$ cat src/rtl/clock_set_ctrl.sv
// Time-of-day keeper with single-button hour/minute setting.
// Consumes short/long press pulses and a 1 Hz tick; drives display fields.
module clock_set_ctrl #(
  parameter int TIMEOUT_S = 10,
  parameter int BLINK_DIV = 25000000
) (
  input  logic       sysclk,
  input  logic       rst,
  input  logic       short_pression,
  input  logic       long_pression,
  input  logic       tick_1hz,
  output logic [4:0] hour,
  output logic [5:0] minute,
  output logic [5:0] second,
  output logic [1:0] mode,
  output logic       blink,
  output logic       day_pulse
);

  localparam int DW = (BLINK_DIV > 1) ? $clog2(BLINK_DIV) : 1;
  localparam logic [DW-1:0] DIV_LAST = DW'(BLINK_DIV - 1);
  localparam logic [5:0] TO_LAST = 6'(TIMEOUT_S - 1);

  typedef enum logic [1:0] {
    RUN      = 2'd0,
    SET_HOUR = 2'd1,
    SET_MIN  = 2'd2
  } state_t;

  state_t state, state_next;
  logic [5:0] tmo;
  logic [DW-1:0] div;
  logic sp, any_press, tmo_hit, entry;
  logic sec_clr, hour_inc, min_inc, run_tick;

  // long wins over short when both arrive together
  assign sp = short_pression & ~long_pression;
  assign any_press = short_pression | long_pression;
  assign tmo_hit = (state != RUN) && tick_1hz && !any_press
                   && (tmo == TO_LAST);
  assign run_tick = (state == RUN) && tick_1hz;
  assign entry = (state_next != state);
  assign mode = state;

  always_comb begin
    state_next = state;
    sec_clr = 1'b0;
    hour_inc = 1'b0;
    min_inc = 1'b0;
    unique case (state)
      RUN: begin
        if (long_pression) state_next = SET_HOUR;
      end
      SET_HOUR: begin
        if (long_pression) begin
          state_next = SET_MIN;
        end else if (sp) begin
          hour_inc = 1'b1;
        end else if (tmo_hit) begin
          state_next = RUN;
          sec_clr = 1'b1;
        end
      end
      SET_MIN: begin
        if (long_pression || tmo_hit) begin
          state_next = RUN;
          sec_clr = 1'b1;
        end else if (sp) begin
          min_inc = 1'b1;
        end
      end
      default: state_next = RUN;
    endcase
  end

  always_ff @(posedge sysclk or posedge rst) begin
    if (rst) state <= RUN;
    else state <= state_next;
  end

  always_ff @(posedge sysclk or posedge rst) begin
    if (rst) begin
      hour <= 5'd0;
      minute <= 6'd0;
      second <= 6'd0;
      day_pulse <= 1'b0;
    end else begin
      day_pulse <= 1'b0;
      if (sec_clr) begin
        second <= 6'd0;
      end else if (run_tick) begin
        if (second == 6'd59) begin
          second <= 6'd0;
          if (minute == 6'd59) begin
            minute <= 6'd0;
            if (hour == 5'd23) begin
              hour <= 5'd0;
              day_pulse <= 1'b1;
            end else begin
              hour <= hour + 5'd1;
            end
          end else begin
            minute <= minute + 6'd1;
          end
        end else begin
          second <= second + 6'd1;
        end
      end
      if (hour_inc)
        hour <= (hour == 5'd23) ? 5'd0 : hour + 5'd1;
      if (min_inc)
        minute <= (minute == 6'd59) ? 6'd0 : minute + 6'd1;
    end
  end

  // a tick coinciding with a press is swallowed by the press
  always_ff @(posedge sysclk or posedge rst) begin
    if (rst) begin
      tmo <= 6'd0;
    end else if (entry || state == RUN || any_press) begin
      tmo <= 6'd0;
    end else if (tick_1hz) begin
      tmo <= tmo + 6'd1;
    end
  end

  always_ff @(posedge sysclk or posedge rst) begin
    if (rst) begin
      blink <= 1'b1;
      div <= '0;
    end else if (state_next == RUN || entry || sp) begin
      blink <= 1'b1;
      div <= '0;
    end else if (div == DIV_LAST) begin
      blink <= ~blink;
      div <= '0;
    end else begin
      div <= div + 1'b1;
    end
  end

endmodule

$ cat config.mk
export PLATFORM = asap7
export DESIGN_NAME = clock_set_ctrl
export DESIGN_NICKNAME = d
export VERILOG_FILES = /design/src/rtl/clock_set_ctrl.sv
export SDC_FILE = /design/constraint.sdc
export NUM_CORES = 1
export LEC_CHECK = 0
export BUFFER_PORTS_ARGS = -buffer_cell BUFx2_ASAP7_75t_R
export CAP_MARGIN = 20
export CELL_PAD_IN_SITES_DETAIL_PLACEMENT = 1
export CELL_PAD_IN_SITES_GLOBAL_PLACEMENT = 1
export CORE_UTILIZATION = 32
export CORNER = TC
export CTS_CLUSTER_DIAMETER = 20
export DETAILED_ROUTE_END_ITERATION = 12
export PLACE_DENSITY_LB_ADDON = 0.1
export SLEW_MARGIN = 20
export SYNTH_ARGS = -nofsm -noshare
export SYNTH_HDL_FRONTEND = slang
export SYNTH_SLANG_ARGS = --single-unit
$ cat constraint.sdc
# times in ps, capacitances in fF
create_clock -name sysclk -period 410 [get_ports sysclk]
set_clock_uncertainty 10 [all_clocks]
set_input_delay 61.5 -clock sysclk [delete_from_list [all_inputs] [get_ports sysclk]]
set_output_delay 61.5 -clock sysclk [all_outputs]
set_load 1 [all_outputs]
==> results of run 1 <==
[logic make-up (layout without fill, tap and decap cells)]
kind of cell,Yosys count,count (layout)
other cells,1,52
compound gates,32,32
flops,52,52
xor+xnor,14,14
buf+inv,37,67
simple gates,134,134
[through the flow]
stage	area [um2]	total power, mW	utilization [%]	hold WS (ps)	setup WS, ps
6_report	46.7	0.389	39.1	18.5	60.0
5_1_grt	46.7	0.407	39.1	23.0	50.6
4_1_cts	46.7	0.393	39.1	21.5	58.1
3_5_place_dp	45.8	0.310	38.3	53.6	63.6
3_3_place_gp	45.8	0.309	38.3	52.2	66.7
2_1_floorplan	41.9	0.275	-	49.9	81.0
[cell type report]
class | count | area, um2
flip-flops and latches | 52 | 19.7
multi-input cells | 180 | 18.1
clock buffers | 7 | 0.787
well taps | 80 | 2.33
inverters | 32 | 1.41
repair buffers | 27 | 2.00
tie cells | 52 | 2.27
clock inverters | 1 | 0.0729
fillers | 745 | 72.9
[cells in the mapped netlist, drive strengths merged, types with 2 or more instances]
| cell type | instances | share of area, % |
|---|---|---|
| NOR2 | 5 | 1.1 |
| NAND2 | 21 | 4.6 |
| AO21 | 12 | 2.6 |
| OR3 | 16 | 3.5 |
| XOR2 | 6 | 2.4 |
| XNOR2 | 8 | 3.2 |
| OR2 | 14 | 3.1 |
| OA211 | 3 | 0.88 |
| INV | 32 | 3.5 |
| OR4 | 19 | 4.9 |
| AND3 | 29 | 6.5 |
| OAI21 | 9 | 2.6 |
| DFFASRHQN | 52 | 50 |
| AND4 | 2 | 0.51 |
| OA21 | 5 | 1.3 |
| OR5 | 8 | 2.4 |
| AND2 | 18 | 4.0 |
| BUF | 5 | 0.96 |
[layer usage]
| layer | wire, um | part of all wire [%] |
|---|---|---|
| M6 | 0 | 0 |
| M5 | 16 | 2.1 |
| M2 | 340 | 44 |
| M7 | 0 | 0 |
| M4 | 43 | 5.6 |
| M3 | 368 | 48 |
[state kept, by name (all words and copies together), names as in the netlist]
name,count
mode,2
tmo,6
blink,1
second,6
hour,5
day_pulse,1
minute,6
div,25
[placed cells by master (no fill, tap or decap), types with 6 or more instances in the layout]
cell type    netlist  final
XOR2x2             6      6
DFFASRHQNx1       52     52
OAI21x1            9      9
OR3x1             16     16
AND2x2            18     18
TIEHIx1            1     52
NAND2x1           21     21
OR2x2             14     14
OR5x1              8      8
INVx1             32     31
AND3x1            26     26
BUFx2              4     26
OR4x1             18     18
XNOR2x2            8      8
AO21x1            12     12
[final timing paths]
kind | start | end | cells past startpoint | slack, ps
worst max-delay path | div[0] | div[24] | 5 | 60
worst min-delay path | rst | hour[0] | 2 | 19
worst max register to register | div[0] | div[24] | 5 | 60
worst min register to register | hour[4] | hour[4] | 1 | 52
max in group asynchronous | rst | div[0] | 3 | 264
min in group sysclk | long_pression | mode[1] | 3 | 31
[where the power goes]
| group | internal [mW] | total (mW) | switching (mW) |
|---|---|---|---|
| logic | 0.0737 | 0.144 | 0.0701 |
| registers | 0.134 | 0.162 | 0.0281 |
| clock network | 0.0359 | 0.0837 | 0.0478 |
==> impl_metrics.tcl, run 1 <==
set metrics [dict create \
    diodes 0 \
    status "finished clean" \
    grt_use_m2_pct 13.0 \
    postSynthCellCount 270 \
    root_buffer "BUFx4" \
    cts_max_path_buffers 2 \
    die_w_um 13.1 \
    arrival_ps 382 \
    use_m3_pct 10.3 \
    fmax_ghz 2.86 \
    peakVddDrop_v 0.00216 \
    grt_use_total_pct 5.43 \
    synth-simple-area-share_pct 31.3 \
    grt_first_pass_wirelength_mm 1.25 \
    grt_pass1_vias 2574 \
    synth_fa_ha_area_share_pct 0 \
    place.gp.congestion 0.534 \
    io_buffers 25 \
    cp.required_ps 442 \
    yosysWarnings 1 \
    hold_violations 0 \
    crit_top_cell "OR5x1" \
    yosys_most_used_dff "DFFASRHQNx1" \
    grt-ovfl-total 0 \
    dieArea_um2 172 \
    wl_per_cell_um 1.78 \
    setup_tns_ps 0 \
    period_needed_ps 350 \
    ys_types 27 \
    dpl.hpwl_um 559 \
    synth_area_per_cell_um2 0.147 \
    worst_pin_slew_ps 141 \
    grt_max_degree 32 \
    dr_total_vias 2715 \
    relSlewSlack_pct 56.0 \
    crit_type "flip-flop to flip-flop" \
    p_per_area_nw_per_um2 8330 \
    path_buf_inv 0 \
    rsz0062_at_grt "no" \
    p_leak_nw 30.5 \
    ios 26 \
    hold_path.class "input port to asynchronous set/reset pin" \
    final_cells 431 \
    crit_path_start_kind "flip-flop" \
    crit_slowest_cell "DFFASRHQNx1" \
    synthXorXnorAreaFrac_pct 5.66 \
    drive_gt1_share_pct 27.4 \
    max_cap_viol_count 0 \
    layout.nets 355 \
    synth_compound_area_share_pct 8.68 \
    clock_latency_ps 59 \
    setup_viol 0 \
    cts.sink_count 52 \
    dp.cells 423 \
    postCtsSetupRepairBufs 0 \
    netlist_area_um2 39.6 \
    cts_max_level 2 \
    drc_errors 0 \
    synth_comb_area_leader "simple AND/OR/NAND/NOR gates" \
    top_usage_layer "M2" \
    slew_violations 0 \
    cts_tree "done" \
    cts.clk_slew.worst_paths_ps 29 \
    endpoint_kind "flip-flop" \
    crit_family "simple AND/OR/NAND/NOR gates" \
    fp.dieH_um 13.1 \
    drt_wl_total_um 768 \
    path_max_fanout 7 \
    drt-initial-drc-count 90 \
    drt-pass1-iter-count 2 \
    path_cells "OR5x1 -> OR4x1 -> OR5x1 -> XOR2x2 -> AND2x2" \
    max_stage_delay_ps 79 \
    routed_via_density 6.30 \
    period_share_pct 85.4 \
    ys_ff_latch 52 \
    syn_to_final_growth_pct 17.8 \
    rows 40 \
    grt.m4_usage_pct 1.85 \
    holdBufCountCts 0 \
    async_flop_share_pct 100 \
    cts_buffers 5 \
    core_area_um2 120 \
    ant_nets 0 \
    yosysSeqAreaShare_pct 49.7 \
    initial_core_util_pct 33.2 \
    cts.repair.resized 0 \
]
No activity file was read; power rests on OpenSTA's default activity.
==> run 2, diff against run 1 <==
Clock period 410 ps to 340 ps, I/O delays scaled along.
==> run 2 against run 1 <==
Effect of this change:
- critical path depth is 1 higher
- global-route usage is 0.21 points higher
- clock-buffer cell count stayed put
- first-iteration DRC count is 24% lower
- cell area is 2.7% higher
==> impl_metrics.tcl, run 2 (same netlist as run 1, synthesis figures left out) <==
set metrics [dict create \
    status "finished clean" \
    p_switching_uw 177 \
    relSlewSlack_pct 62.5 \
    grt_max_degree 29 \
    r2r_slack_ps 5 \
    rsz0062_at_grt "yes" \
    drc_errors 0 \
    power.internal_uw 303 \
    die_w_um 13.1 \
    wl_per_cell_um 1.71 \
    cts_max_level 2 \
    cts_tree "done" \
    root_buffer "BUFx4" \
    dr_wl_m3_um 369 \
    routed_via_density 6.09 \
    drive_gt1_share_pct 29.9 \
    cts.sink_count 52 \
    combPwrFrac_pct 38.5 \
    fmax_ghz 2.99 \
    syn_to_final_growth_pct 21.0 \
    initial_core_util_pct 33.2 \
    worst_pin_slew_ps 120 \
    max_cap_viol_count 0 \
    largest_reg_flops 25 \
    p_leak_nw 33.2 \
    dr_total_vias 2705 \
    layout_common_cells "DFFASRHQNx1, TIEHIx1, INVx1" \
    cts.clk_slew.worst_paths_ps 28 \
    io_buffers 25 \
    sequentialPowerShare_pct 39.5 \
    diodes 0 \
    arrival_ps 368 \
    dpl.hpwl_um 561 \
    peakVddDrop_v 0.00320 \
    grt_first_pass_wirelength_mm 1.26 \
    top_layer "M5" \
    path_max_fanout 6 \
    pwr-share-clk_pct 22.0 \
    dieArea_um2 172 \
    grt_use_total_pct 5.64 \
    crit_path_start_kind "flip-flop" \
    r2r-start "div[0]" \
    top_register "div" \
    fin_worst_hold_slack_ps 2.57 \
    p_sw_share_pct 36.9 \
    cts_max_path_buffers 2 \
    clock_latency_ps 60 \
    place.gp.congestion 0.525 \
    period_share_pct 98.4 \
    hold_violations 0 \
    ant_nets 0 \
    grt-ovfl-total 0 \
    ios 26 \
    endpoint_kind "flip-flop" \
    drt_wl_total_um 761 \
    core_area_um2 120 \
    slew_violations 0 \
    fp.dieH_um 13.1 \
    cp.required_ps 374 \
    worst-r2r-cell-count 6 \
    rows 40 \
    grt_pass1_vias 2612 \
    setup_tns_ps 0 \
    setup_viol 0 \
    cts.repair.resized 0 \
    crit_type "flip-flop to flip-flop" \
    period_needed_ps 335 \
    hold_path.class "input port to asynchronous set/reset pin" \
    layout.nets 368 \
    cts_buffers 5 \
    drt-pass1-iter-count 3 \
    drt-initial-drc-count 68 \
    regToRegEndpoint "div[13]" \
    wl_m4_um 45 \
    wl_m2_um 328 \
    p_per_area_nw_per_um2 10000 \
]
==> run 2: timing repair <==
action | 4_1_cts | 5_1_grt
hold buffers | 0 | 0
hold endpoints to repair | 0 | 0
setup endpoints to repair | 0 | 3
setup buffers | 0 | 2
==> run 2: worst max-delay path by stage <==
stage            from  endpoint  cells past startpoint
2_1_floorplan  div[0]   div[24]                      5
3_3_place_gp   div[4]   div[18]                      5
3_5_place_dp   div[4]   div[20]                      5
4_1_cts        div[4]   div[20]                      5
5_1_grt        div[0]   div[13]                      6
6_report       div[0]   div[13]                      6
==> run 2: worst max-delay path, stage by stage (launching register included) <==
cell and delay [ps]:
DFFASRHQNx1 64, OR5x1 66, BUFx3 28, OR4x1 49
OR3x1 43, XOR2x2 38, AND2x2 19
==> run 2: metal layers <==
layer  GRT usage, %  vias up
M1                -     1059
M2             12.9     1551
M3             10.7       78
M4             2.51       17
M5             1.61        0
M6                0        0
M7                0        -
==> run 2: area by class of cell <==
type | count | area, um2
fillers | 759 | 71.6
clock inverters | 1 | 0.0729
tie cells | 52 | 2.27
flip-flops and latches | 52 | 19.7
well taps | 80 | 2.33
repair buffers | 40 | 3.19
clock buffers | 7 | 0.860
inverters | 32 | 1.41
multi-input cells | 180 | 18.1
==> run 2: per-stage QoR <==
step | worst slack, ps | instances | power (mW) | utilization (%) | instance area, um2
floorplan | 11.0 | 321 | 0.331 | - | 41.9
global route | -2.20 | 444 | 0.503 | 40.1 | 48.0
finish | 5.41 | 444 | 0.480 | 40.1 | 48.0
CTS | 4.41 | 442 | 0.486 | 40.0 | 47.8
detailed placement | 8.66 | 434 | 0.381 | 39.2 | 46.9
global placement | 11.2 | 434 | 0.380 | 39.2 | 46.9
==> run 2: power by group through the flow <==
stage / combinational (mW) / sequential [mW] / clock, mW
after floorplan: 0.144 / 0.187 / 0
after global placement: 0.186 / 0.193 / 0
after detailed placement: 0.187 / 0.194 / 0
after CTS: 0.187 / 0.190 / 0.109
after global routing: 0.196 / 0.193 / 0.114
final: 0.185 / 0.190 / 0.106
==> run 3, diff against run 2 <==
Settings changed: BUFFER_PORTS_ARGS -buffer_cell BUFx2_ASAP7_75t_R to -buffer_cell BUFx4_ASAP7_75t_R.
==> run 3 against run 2 <==
Effect of this change:
- via count increased by 0.89%
- first-iteration DRC count down 41%
- critical path type unchanged
- highest routed layer unchanged
- cell count shrank 0.23%
- hold slack better by 4.3 ps
- largest cell class unchanged
==> impl_metrics.tcl, run 3 (same netlist as run 1, synthesis figures left out) <==
set metrics [dict create \
    status "finished clean" \
    fp.dieH_um 13.1 \
    dieArea_um2 172 \
    largest_reg_flops 25 \
    grt_max_degree 30 \
    diodes 0 \
    drt-initial-drc-count 40 \
    cts_buffers 5 \
    drive_gt1_share_pct 29.8 \
    cts.clk_slew.worst_paths_ps 31 \
    path_cells "OR5x1 -> BUFx3 -> OR4x1 -> OR3x1 -> XOR2x2 -> AND2x2" \
    hold_path.class "input port to asynchronous set/reset pin" \
    sequentialPowerShare_pct 37.2 \
    final_util_pct 40.8 \
    crit_slowest_cell "OR5x1" \
    fin_worst_hold_slack_ps 6.82 \
    p_switching_uw 176 \
    setup_viol 0 \
    fmax_ghz 3.00 \
    root_buffer "BUFx4" \
    post_dp_cell_area_um2 47.6 \
    place_ws_ps 7.48 \
    pwr-share-clk_pct 23.3 \
    cts.sink_count 52 \
    p_sw_share_pct 34.6 \
    syn_to_final_growth_pct 23.0 \
    max_stage_delay_ps 65 \
    rows 40 \
    drt_wl_total_um 757 \
    place.gp.congestion 0.532 \
    p_leak_nw 34.9 \
    clock_latency_ps 60 \
    crit_type "flip-flop to flip-flop" \
    slew_violations 0 \
    ant_nets 0 \
    endpoint_kind "flip-flop" \
    grt_first_pass_wirelength_mm 1.24 \
    period_needed_ps 334 \
    cp.required_ps 373 \
    arrival_ps 367 \
    wl_per_cell_um 1.71 \
    rsz0062_at_grt "yes" \
    dpl.hpwl_um 564 \
    relSlewSlack_pct 65.8 \
    layout.nets 367 \
    period_share_pct 98.1 \
    crit_path_start_kind "flip-flop" \
    p_total_uw 509 \
    layout_common_cells "DFFASRHQNx1, TIEHIx1, INVx1" \
    drc_errors 0 \
    cts_max_level 2 \
    io_buffers 25 \
    peakVddDrop_v 0.00303 \
    cts_max_path_buffers 2 \
    holdBufCountCts 0 \
    die_w_um 13.1 \
    grt-ovfl-total 0 \
    routed_via_density 6.16 \
    hold_violations 0 \
    max_cap_viol_count 0 \
    combPwrFrac_pct 39.5 \
    drt-pass1-iter-count 4 \
    cts_tree "done" \
    core_area_um2 120 \
    p_per_area_nw_per_um2 10400 \
    setup_ws_ps 6.34 \
    power.internal_uw 333 \
    stdcell_area_um2 48.8 \
    initial_core_util_pct 33.2 \
    worst_pin_slew_ps 109 \
    dr_total_vias 2729 \
    top_register "div" \
    grt_use_total_pct 5.42 \
    path_max_fanout 6 \
    ios 26 \
    grt_pass1_vias 2609 \
    r2r_slack_ps 6 \
]
[run 3: critical path: cells and delay by family (launching register included)]
family	cells	cell delay [ps]
buf+inv	1	29
flops	1	65
simple gates	4	177
xor+xnor	1	38
[run 3: cell type report]
class / instances / area, um2
Clock buffer: 8 / 1.09
Fill cell: 731 / 70.8
Inverter: 32 / 1.41
Multi-Input combinational cell: 180 / 18.1
Sequential cell: 52 / 19.7
Tap cell: 80 / 2.33
Tie cell: 52 / 2.27
Timing Repair Buffer: 39 / 3.83
[run 3: what timing repair did]
item,CTS,global route
endpoints found under the setup margin,0,3
setup buffers,0,1
resized for setup,0,0
[run 3: per-stage QoR]
| step | cells | setup TNS (ps) |
|---|---|---|
| after detailed placement | 434 | 0 |
| after CTS | 442 | 0 |
| final | 443 | 0 |
| after floorplan | 321 | 0 |
| after global routing | 443 | -2.19 |
| after global placement | 434 | 0 |
[run 3: path summary, 6_finish.rpt]
kind | depth (start not counted) | to | start
setup / recovery | 6 | div[13] | div[0]
setup reg to reg | 6 | div[13] | div[0]
max in group asynchronous | 3 | div[15] | rst
min in group sysclk | 3 | mode[1] | long_pression
hold reg to reg | 1 | hour[4] | hour[4]
hold / removal | 2 | hour[2] | rst
[run 3: routing by layer]
layer | vias up | track usage [%] | wire length, um
M1 | 1057 | - | -
M2 | 1569 | 12.5 | 327
M3 | 86 | 10.5 | 368
M4 | 17 | 2.01 | 45
M5 | 0 | 1.54 | 16
M6 | 0 | 0 | 0
M7 | - | 0 | 0
[run 3: power by group through the flow]
stage / Sequential [mW] / Combinational [mW] / Clock (mW)
after floorplan: 0.187 / 0.144 / 0
after global placement: 0.193 / 0.203 / 0
after detailed placement: 0.193 / 0.204 / 0
after CTS: 0.190 / 0.204 / 0.121
after global routing: 0.192 / 0.213 / 0.126
final: 0.189 / 0.201 / 0.119
